--- config.mk ---
export PLATFORM = asap7
export DESIGN_NAME = ulpi_reg_read_flat
export DESIGN_NICKNAME = d
export VERILOG_FILES = /design/src/rtl/ulpi_reg_read_if.sv /design/src/rtl/ulpi_reg_read.sv /design/src/flat_wrapper.sv
export SDC_FILE = /design/constraint.sdc
export NUM_CORES = 1
export LEC_CHECK = 0
export ABC_AREA = 1
export BUFFER_PORTS_ARGS = -buffer_cell BUFx2_ASAP7_75t_R
export CORE_ASPECT_RATIO = 1.4
export CORE_MARGIN = 1
export CORE_UTILIZATION = 48
export CORNER = BC
export CTS_CLUSTER_DIAMETER = 15
export DETAILED_ROUTE_END_ITERATION = 12
export HOLD_SLACK_MARGIN = 2.0
export PLACE_DENSITY = 0.77
export SYNTH_ARGS = -nofsm -noshare
export SYNTH_HDL_FRONTEND = slang
export SYNTH_SLANG_ARGS = --single-unit
--- constraint.sdc ---
# times in ps, capacitances in fF
create_clock -name clk_ULPI -period 167 [get_ports clk_ULPI]
set_input_delay 25.05 -clock clk_ULPI [delete_from_list [all_inputs] [get_ports clk_ULPI]]
set_output_delay 25.05 -clock clk_ULPI [all_outputs]
set_load 0.5 [all_outputs]
--- src/rtl/ulpi_reg_read_if.sv ---
// Signal bundle for the ULPI register-read initiator: control request/response plus the ULPI bus.
// slave = the initiator block, master = control logic / PHY side.
interface ulpi_reg_read_if;
   logic       PrR;
   logic [5:0] ADDR;
   logic       busy;
   logic       done;
   logic       err;
   logic [7:0] REG_VAL;
   logic       DIR;
   logic       NXT;
   logic [7:0] DATA_I;
   logic [7:0] DATA_O;

   modport slave (
      input  PrR, ADDR, DIR, NXT, DATA_I,
      output busy, done, err, REG_VAL, DATA_O
   );

   modport master (
      output PrR, ADDR, DIR, NXT, DATA_I,
      input  busy, done, err, REG_VAL, DATA_O
   );
endinterface

--- src/rtl/ulpi_reg_read.sv ---
// ULPI immediate register read initiator: TXCMD, turnaround, single-byte capture.
// Optional TXCMD/TURN timeout is enabled by defining ULPI_RR_TIMEOUT_EN.
module ulpi_reg_read #(
   parameter int TIMEOUT_CYCLES = 255
) (
   input  logic           clk_ULPI,
   input  logic           rst,
   ulpi_reg_read_if.slave bus
);

   typedef enum logic [2:0] {
      S_IDLE  = 3'd0,
      S_TXCMD = 3'd1,
      S_TURN  = 3'd2,
      S_DATA  = 3'd3,
      S_END   = 3'd4,
      S_ABORT = 3'd5
   } state_t;

   state_t     state_q, state_d;
   logic [5:0] addr_q, addr_d;
   logic [7:0] data_o_q, data_o_d;
   logic [7:0] reg_val_q, reg_val_d;
   logic       done_q, done_d;
   logic       err_q, err_d;
   logic       timeout;

   if (TIMEOUT_CYCLES < 1) begin : g_bad_timeout
      $error("TIMEOUT_CYCLES must be at least 1");
   end

`ifdef ULPI_RR_TIMEOUT_EN
   localparam int CW = ($clog2(TIMEOUT_CYCLES + 1) > 8) ? $clog2(TIMEOUT_CYCLES + 1) : 8;

   logic [CW-1:0] cnt_q, cnt_d;

   // Counter restarts on every entry to TXCMD, so an ABORT retry gets a fresh budget.
   always_comb begin
      cnt_d = cnt_q;
      if (state_d == S_TXCMD && state_q != S_TXCMD)
         cnt_d = '0;
      else if (state_q == S_TXCMD || state_q == S_TURN)
         cnt_d = cnt_q + CW'(1);
   end

   always_ff @(posedge clk_ULPI or negedge rst) begin
      if (!rst) cnt_q <= '0;
      else      cnt_q <= cnt_d;
   end

   assign timeout = (state_q == S_TXCMD || state_q == S_TURN) &&
                    (cnt_q == CW'(TIMEOUT_CYCLES - 1));
`else
   assign timeout = 1'b0;
`endif

   // State and registered outputs
   always_ff @(posedge clk_ULPI or negedge rst) begin
      if (!rst) begin
         state_q   <= S_IDLE;
         addr_q    <= '0;
         data_o_q  <= 8'h00;
         reg_val_q <= 8'h00;
         done_q    <= 1'b0;
         err_q     <= 1'b0;
      end else begin
         // NOTE: non-blocking so every register samples pre-edge values, independent of statement order.
         state_q   <= state_d;
         addr_q    <= addr_d;
         data_o_q  <= data_o_d;
         reg_val_q <= reg_val_d;
         done_q    <= done_d;
         err_q     <= err_d;
      end
   end

   // Next-state; DIR beats NXT in TXCMD because the PHY owns the bus once it raises DIR.
   always_comb begin
      // NOTE: defaults first so every path assigns every output and no latch is inferred.
      state_d = state_q;
      addr_d  = addr_q;
      case (state_q)
         S_IDLE: begin
            if (bus.PrR) begin
               state_d = S_TXCMD;
               addr_d  = bus.ADDR;
            end
         end
         S_TXCMD: begin
            if (timeout)      state_d = S_IDLE;
            else if (bus.DIR) state_d = S_ABORT;
            else if (bus.NXT) state_d = S_TURN;
         end
         S_TURN: begin
            if (timeout)      state_d = S_IDLE;
            else if (bus.DIR) state_d = S_DATA;
         end
         S_DATA:  state_d = S_END;
         S_END:   if (!bus.DIR) state_d = S_IDLE;
         S_ABORT: if (!bus.DIR) state_d = S_TXCMD;
         default: state_d = S_IDLE;
      endcase
   end

   // Outputs are derived from the next state so DATA_O tracks TXCMD with no extra cycle of lag.
   always_comb begin
      data_o_d  = (state_d == S_TXCMD) ? {2'b11, addr_d} : 8'h00;
      done_d    = (state_q == S_DATA);
      err_d     = timeout;
      reg_val_d = (state_q == S_DATA) ? bus.DATA_I : reg_val_q;
   end

   assign bus.busy    = (state_q != S_IDLE);
   assign bus.done    = done_q;
   assign bus.err     = err_q;
   assign bus.REG_VAL = reg_val_q;
   assign bus.DATA_O  = data_o_q;

endmodule

--- src/flat_wrapper.sv ---
// flat-port wrapper written by rule: the top's interface ports become plain ports
module ulpi_reg_read_flat 
#(
   parameter int TIMEOUT_CYCLES = 255
)
  (clk_ULPI, rst, bus_PrR, bus_ADDR, bus_DIR, bus_NXT, bus_DATA_I, bus_busy, bus_done, bus_err, bus_REG_VAL, bus_DATA_O);
  ulpi_reg_read_if bus_i ();
  input  logic clk_ULPI;
  input  logic rst;
  input wire logic [$bits(bus_i.PrR)-1:0] bus_PrR;
  input wire logic [$bits(bus_i.ADDR)-1:0] bus_ADDR;
  input wire logic [$bits(bus_i.DIR)-1:0] bus_DIR;
  input wire logic [$bits(bus_i.NXT)-1:0] bus_NXT;
  input wire logic [$bits(bus_i.DATA_I)-1:0] bus_DATA_I;
  output wire logic [$bits(bus_i.busy)-1:0] bus_busy;
  output wire logic [$bits(bus_i.done)-1:0] bus_done;
  output wire logic [$bits(bus_i.err)-1:0] bus_err;
  output wire logic [$bits(bus_i.REG_VAL)-1:0] bus_REG_VAL;
  output wire logic [$bits(bus_i.DATA_O)-1:0] bus_DATA_O;
  assign bus_i.PrR = bus_PrR;
  assign bus_i.ADDR = bus_ADDR;
  assign bus_i.DIR = bus_DIR;
  assign bus_i.NXT = bus_NXT;
  assign bus_i.DATA_I = bus_DATA_I;
  assign bus_busy = bus_i.busy;
  assign bus_done = bus_i.done;
  assign bus_err = bus_i.err;
  assign bus_REG_VAL = bus_i.REG_VAL;
  assign bus_DATA_O = bus_i.DATA_O;
  ulpi_reg_read #(.TIMEOUT_CYCLES(TIMEOUT_CYCLES)) u_core (.clk_ULPI(clk_ULPI), .rst(rst), .bus(bus_i));
endmodule
==> flow_metrics.py, run 1 <==
metrics = {
    "critical_path": {
        "cpPeakStageDelay_ps": 58,
        "worstPathCellList": "BUFx3 > NAND2x1 > NOR2x1 > NOR2x1 > NOR3x2 > NOR3x1",
        "cpMaxStageDelayCell": "DFFASRHQNx1",
        "path_class": "flop to flop",
        "cp_max_fo": 8,
        "startpoint_type": "flop",
        "cp.required_ps": 190,
        "path_common_cell": "NOR2x1",
        "critPathArrivalTime_ps": 189,
        "worst_setup_path_end_kind": "flop",
    },
    "synthesis": {
        "synth_area_um2": 18.84,
        "syn_inst": 128,
        "ys_types": 21,
        "ys_seq_area_share_pct": 50.31,
        "syn_avg_cell_area_um2": 0.1472,
        "ys_ff_latch": 25,
        "ys_warn_count": 1,
    },
    "sta": {
        "fmax_ghz": 6.014,
        "rsz0062_at_grt": "true",
        "slew_viol_final": 0,
        "worst_slew_pin_slew_ps": 77.36,
        "fin_crit_sh_pct": 99.57,
        "finalSetupViolations": 0,
        "max_slew_margin_pct": 75.83,
        "worst_clock_skew_ps": 2.969,
        "min_period_ps": 166.3,
        "tns_ps": 0,
        "hold_viol_final": 0,
    },
    "cts": {
        "cts_tree": "done",
        "clockBufferDepth": 2,
        "clkLatencyLatePin_ps": 35,
        "cts_sinks": 25,
        "htree_num_levels": 1,
        "cts_buffers": 3,
        "clkSlewWorstSetupHoldPaths_ps": 29,
        "root_buffer": "BUFx2",
    },
    "global_routing": {
        "grt_use_total_pct": 5.836,
        "grt_overflow_total": 0,
        "grt_pass1_wl_um": 514,
        "first_global_vias": 1240,
        "grt_max_degree": 26,
    },
    "die": {
        "ios": 38,
        "core_area_um2": 38.19,
        "num_rows": 27,
        "floorplan.initialDensity_pct": 49.33,
        "die_height_um": 9.412,
        "die_w_um": 7.294,
        "dieArea_um2": 68.65,
    },
    "run_status": {
        "status": "completed",
    },
    "detailed_routing": {
        "wl_um": 308,
        "drc": 0,
        "num_vias": 1210,
        "antenna_left": 0,
        "via_per_inst": 4.672,
        "drt_iter0_drc": 3,
        "wl_per_cell_um": 1.189,
        "firstDrtPassIters": 2,
    },
    "placement": {
        "portBuffers": 36,
        "gp_congestion": 0.4908,
        "dp_hpwl_um": 254.7,
    },
    "power": {
        "design_power_total_w": 0.001104,
        "powerDensity_nw_per_um2": 43610,
        "p_leak_nw": 10.91,
        "ir_drop_uv": 16410,
    },
    "final_layout": {
        "diodes": 0,
        "syn2layout_area_growth_pct": 34.45,
        "final_cell_mix": "BUFx2, INVx1, DFFASRHQNx1, TIEHIx1, NOR2x1",
        "num-nets-final": 225,
        "final_common_cell": "BUFx2",
        "drive_above_1_share_pct": 33.17,
    },
    "hold_path": {
        "hp-class": "input pin to async pin",
    },
    "run": {
        "cap_violations": 0,
    },
}
layer usage:
layer	vias up	share of wire, %	GRT usage [%]	routed length, µm
M7	-	0	0	0
M3	58	52	12.67	161
M2	643	33	10.56	101
M6	0	0	0	0
M4	12	11	2.830	34
M5	0	3.2	2.256	10
M1	497	-	-	-
sequential cells by signal (all words and copies together), names as in the netlist:
name	flops
u_core.bus.done	1
u_core.addr_q	6
u_core.bus.REG_VAL	8
u_core.state_q	3
u_core.bus.DATA_O	7
final timing paths:
kind	from	to	slack (ps)	cells past startpoint
setup reg to reg	u_core.state_q[2]	u_core.bus.DATA_O[3]	0.7	6
setup / recovery	u_core.state_q[2]	u_core.bus.DATA_O[3]	0.7	6
min in group clk_ULPI	bus_DATA_I[4]	u_core.bus.REG_VAL[4]	12	3
hold / removal	rst	u_core.bus.REG_VAL[1]	8	2
max in group asynchronous	rst	u_core.state_q[2]	141	2
hold reg to reg	u_core.addr_q[0]	u_core.addr_q[0]	51	3
cells in the mapped netlist:
| library cell | instances | area (µm²) |
|---|---|---|
| AND2x2 | 1 | 0.08748 |
| AND3x1 | 1 | 0.08748 |
| AO21x1 | 7 | 0.6124 |
| AO21x2 | 1 | 0.1021 |
| AOI21x1 | 1 | 0.1166 |
| BUFx12f | 1 | 0.2624 |
| BUFx2 | 2 | 0.1458 |
| BUFx6f | 3 | 0.4374 |
| DFFASRHQNx1 | 25 | 9.477 |
| INVx1 | 35 | 1.531 |
| INVx2 | 1 | 0.05832 |
| INVx5 | 1 | 0.1021 |
| NAND2x1 | 8 | 0.6998 |
| NAND2x2 | 2 | 0.2916 |
| NAND3x1 | 7 | 1.123 |
| NOR2x1 | 14 | 1.225 |
| NOR3x1 | 8 | 1.283 |
| NOR3x2 | 1 | 0.2916 |
| OAI21x1 | 7 | 0.8165 |
| TIEHIx1 | 1 | 0.04374 |
| TIELOx1 | 1 | 0.04374 |
area by class of cell:
cell class	count	area (µm²)
fill	208	12.86
clock buffer	4	0.2916
inverter	37	1.691
sequential	25	9.477
tap	54	1.575
multi-input combinational	58	6.926
timing repair buffer	55	4.228
tie	26	1.137
stage by stage:
step	instance area, µm²	hold WS, ps	setup WS (ps)	util (%)	cells
floorplan	19.89	8.147	0.006384	-	152
global route	25.33	8.316	-6.324	66.32	259
global placement	23.74	38.63	-3.677	62.16	241
detailed placement	23.74	38.81	-8.630	62.16	241
finish	25.33	7.534	0.7234	66.32	259
CTS	25.33	8.025	-1.248	66.32	259
what timing repair did:
item | in CTS | in global routing
hold endpoints to repair | 33 | 0
pin swaps | 4 | 8
setup buffers | 5 | 0
hold buffers | 9 | 0
setup endpoints to repair | 13 | 9
gates resized for setup | 3 | 0
worst max-delay path: cells and delay by family, from the launching register on:
kind	cells	cell delay, ps
and+or+nand+nor	5	73
DFF	1	58
buffers and inverters	1	21
report_power, final:
| part | internal [W] | switching [W] | total (W) |
|---|---|---|---|
| logic | 0.000267 | 0.000342 | 0.000609 |
| clock network | 0.0000322 | 0.0000630 | 0.0000952 |
| registers | 0.000346 | 0.0000542 | 0.000401 |
| total | 0.000646 | 0.000459 | 0.00110 |
kinds of logic (layout without fill, tap and decap cells):
logic type / Yosys count / count (layout) / synth area share, %
AOI/OAI and AO/OA: 16 / 16 / 8.746
buffers and inverters: 43 / 96 / 13.47
DFF: 25 / 25 / 50.31
other: 2 / 26 / 0.4644
and+or+nand+nor: 42 / 42 / 27.01
(Power assumes the default switching activity.)
==> run 2: changes to the inputs <==
Settings changed: GPL_TIMING_DRIVEN set to 0, REMOVE_ABC_BUFFERS set to 1.
==> run 2 against run 1 <==
Combinational power is 2% higher. Cell area is 0.11% higher. Wire length is 0.32% lower. Final cell count is 1.5% lower. Non-clock buffer count is 4 lower. Via count is 1.7% lower. Sequential cell count stayed put. Maximum frequency is 0.37% lower. Clock-buffer cell count is 1 lower. Critical endpoint is now u_core.bus.DATA_O[2]. Largest power group unchanged.
==> flow_metrics.py, run 2 (synthesis gave the netlist of run 1 again) <==
metrics = {
    "die": {
        "num_rows": 27,
        "floorplan.initialDensity_pct": 49.33,
        "dieArea_um2": 68.65,
        "ios": 38,
        "die_height_um": 9.412,
        "die_w_um": 7.294,
        "core_area_um2": 38.19,
    },
    "sta": {
        "min_period_ps": 166.9,
        "finalSetupViolations": 0,
        "slew_viol_final": 0,
        "rsz0062_at_grt": "true",
        "fin_crit_sh_pct": 99.94,
        "max_slew_margin_pct": 74.89,
        "fmax_ghz": 5.992,
        "hold_viol_final": 0,
        "worst_clock_skew_ps": 4.055,
        "worst_slew_pin_slew_ps": 80.34,
        "tns_ps": 0,
    },
    "final_layout": {
        "syn2layout_area_growth_pct": 34.60,
        "drive_above_1_share_pct": 33.83,
        "final_common_cell": "BUFx2",
        "final_cell_mix": "BUFx2, INVx1, DFFASRHQNx1, TIEHIx1, NOR2x1",
        "num-nets-final": 221,
        "final_cell_area_um2": 25.35,
        "diodes": 0,
        "largest_reg_flops": 8,
        "fill_cells": 216,
    },
    "critical_path": {
        "r2r_slack_ps": 0.1,
        "startpoint_type": "flop",
        "critPathArrivalTime_ps": 200,
        "crit_start": "u_core.state_q[1]",
        "worstPathCellList": "BUFx6f > INVx6 > AND2x2 > OAI21x1 > NAND2x2 > NOR3x1",
        "reg2reg_depth": 6,
        "setup.worst_path.end": "u_core.bus.DATA_O[2]",
        "worst_setup_path_end_kind": "flop",
        "cp.required_ps": 200,
        "path_class": "flop to flop",
        "cpMaxStageDelayCell": "DFFASRHQNx1",
        "cp_max_fo": 7,
        "cpPeakStageDelay_ps": 61,
        "timing.rr.start": "u_core.state_q[1]",
        "r2r_end": "u_core.bus.DATA_O[2]",
    },
    "placement": {
        "portBuffers": 36,
        "placed_cell_area_um2": 23.24,
        "gp_congestion": 0.5051,
        "dp_hpwl_um": 232,
    },
    "detailed_routing": {
        "firstDrtPassIters": 2,
        "wl_m3_um": 154,
        "num_vias": 1190,
        "wl_um": 307,
        "wl_m2_um": 103,
        "drc": 0,
        "drt_iter0_drc": 3,
        "wl_per_cell_um": 1.204,
        "wl_m4_um": 38,
        "via_per_inst": 4.667,
        "antenna_left": 0,
    },
    "power": {
        "design_power_total_w": 0.001120,
        "powerDensity_nw_per_um2": 44190,
        "p_leak_nw": 11.04,
        "ir_drop_uv": 19920,
    },
    "global_routing": {
        "grt_pass1_wl_um": 510,
        "first_global_vias": 1170,
        "grt_use_total_pct": 5.793,
        "grt_max_degree": 26,
        "grt_overflow_total": 0,
    },
    "cts": {
        "root_buffer": "BUFx2",
        "clkLatencyLatePin_ps": 37,
        "clockBufferDepth": 2,
        "cts_buffers": 3,
        "cts_sinks": 25,
        "cts_tree": "done",
        "clkSlewWorstSetupHoldPaths_ps": 33,
        "htree_num_levels": 1,
    },
    "run_status": {
        "status": "completed",
    },
    "hold_path": {
        "hp-class": "input pin to async pin",
    },
    "run": {
        "cap_violations": 0,
    },
}
[run 2: final cells by class]
cell class              instances  area (µm²)  share of cell area, %
flip-flops and latches         25       9.477                  37.38
well taps                      54       1.575                  6.210
inverters                      37       1.720                  6.786
tie cells                      26       1.137                  4.485
clock buffers                   3      0.2187                 0.8626
clock inverters                 1     0.08748                 0.3450
repair buffers                 51       3.980                  15.70
multi-input cells              58       7.159                  28.23
[run 2: how the worst min path moves through the flow]
| stage | slack (ps) | depth (start not counted) | endpoint | startpoint |
|---|---|---|---|---|
| floorplan | 8 | 0 | u_core.addr_q[0] | rst |
| global placement | 39 | 1 | u_core.bus.REG_VAL[5] | rst |
| detailed placement | 40 | 1 | u_core.bus.REG_VAL[4] | rst |
| CTS | 6 | 2 | u_core.bus.REG_VAL[4] | rst |
| global route | 6 | 2 | u_core.bus.REG_VAL[4] | rst |
| finish | 5 | 2 | u_core.bus.REG_VAL[4] | rst |
[run 2: report_power, final]
part	internal (W)	switching, W	leakage, nW
Clock	0.0000288	0.0000702	0.196
Sequential	0.000346	0.0000550	2.83
Combinational	0.000268	0.000352	8.01
Total	0.000643	0.000477	11.0
[run 2: what timing repair did]
| action | 4_1_cts | 5_1_grt |
|---|---|---|
| endpoints found under the setup margin | 23 | 10 |
| setup buffers | 4 | 2 |
| endpoints found under the hold margin | 33 | 0 |
| gates resized for setup | 8 | 0 |
| hold buffers | 9 | 0 |
| pin swaps | 1 | 5 |
[run 2: metal layers]
layer | up-vias | part of all wire (%) | GRT usage, %
M2 | 624 | 34 | 11.03
M3 | 65 | 50 | 12.44
M5 | 0 | 3.6 | 1.890
M7 | - | 0 | 0
M1 | 489 | - | -
M4 | 12 | 12 | 2.767
M6 | 0 | 0 | 0
[run 2: stage by stage]
stage	hold slack, ps	worst slack (ps)	util, %	instances
6_report	4.828	0.1032	66.40	255
5_1_grt	6.192	-4.078	66.40	255
4_1_cts	6.470	-3.791	65.94	253
3_5_place_dp	39.78	-18.02	60.86	236
3_3_place_gp	39.09	-15.11	60.86	236
2_1_floorplan	8.147	-7.083	-	146
[run 2: critical path, delay by kind of cell (launching register included)]
family	cells	cell delay (ps)
and+or+nand+nor	3	57
AOI/OAI and AO/OA	1	11
DFF	1	61
buffers and inverters	2	30
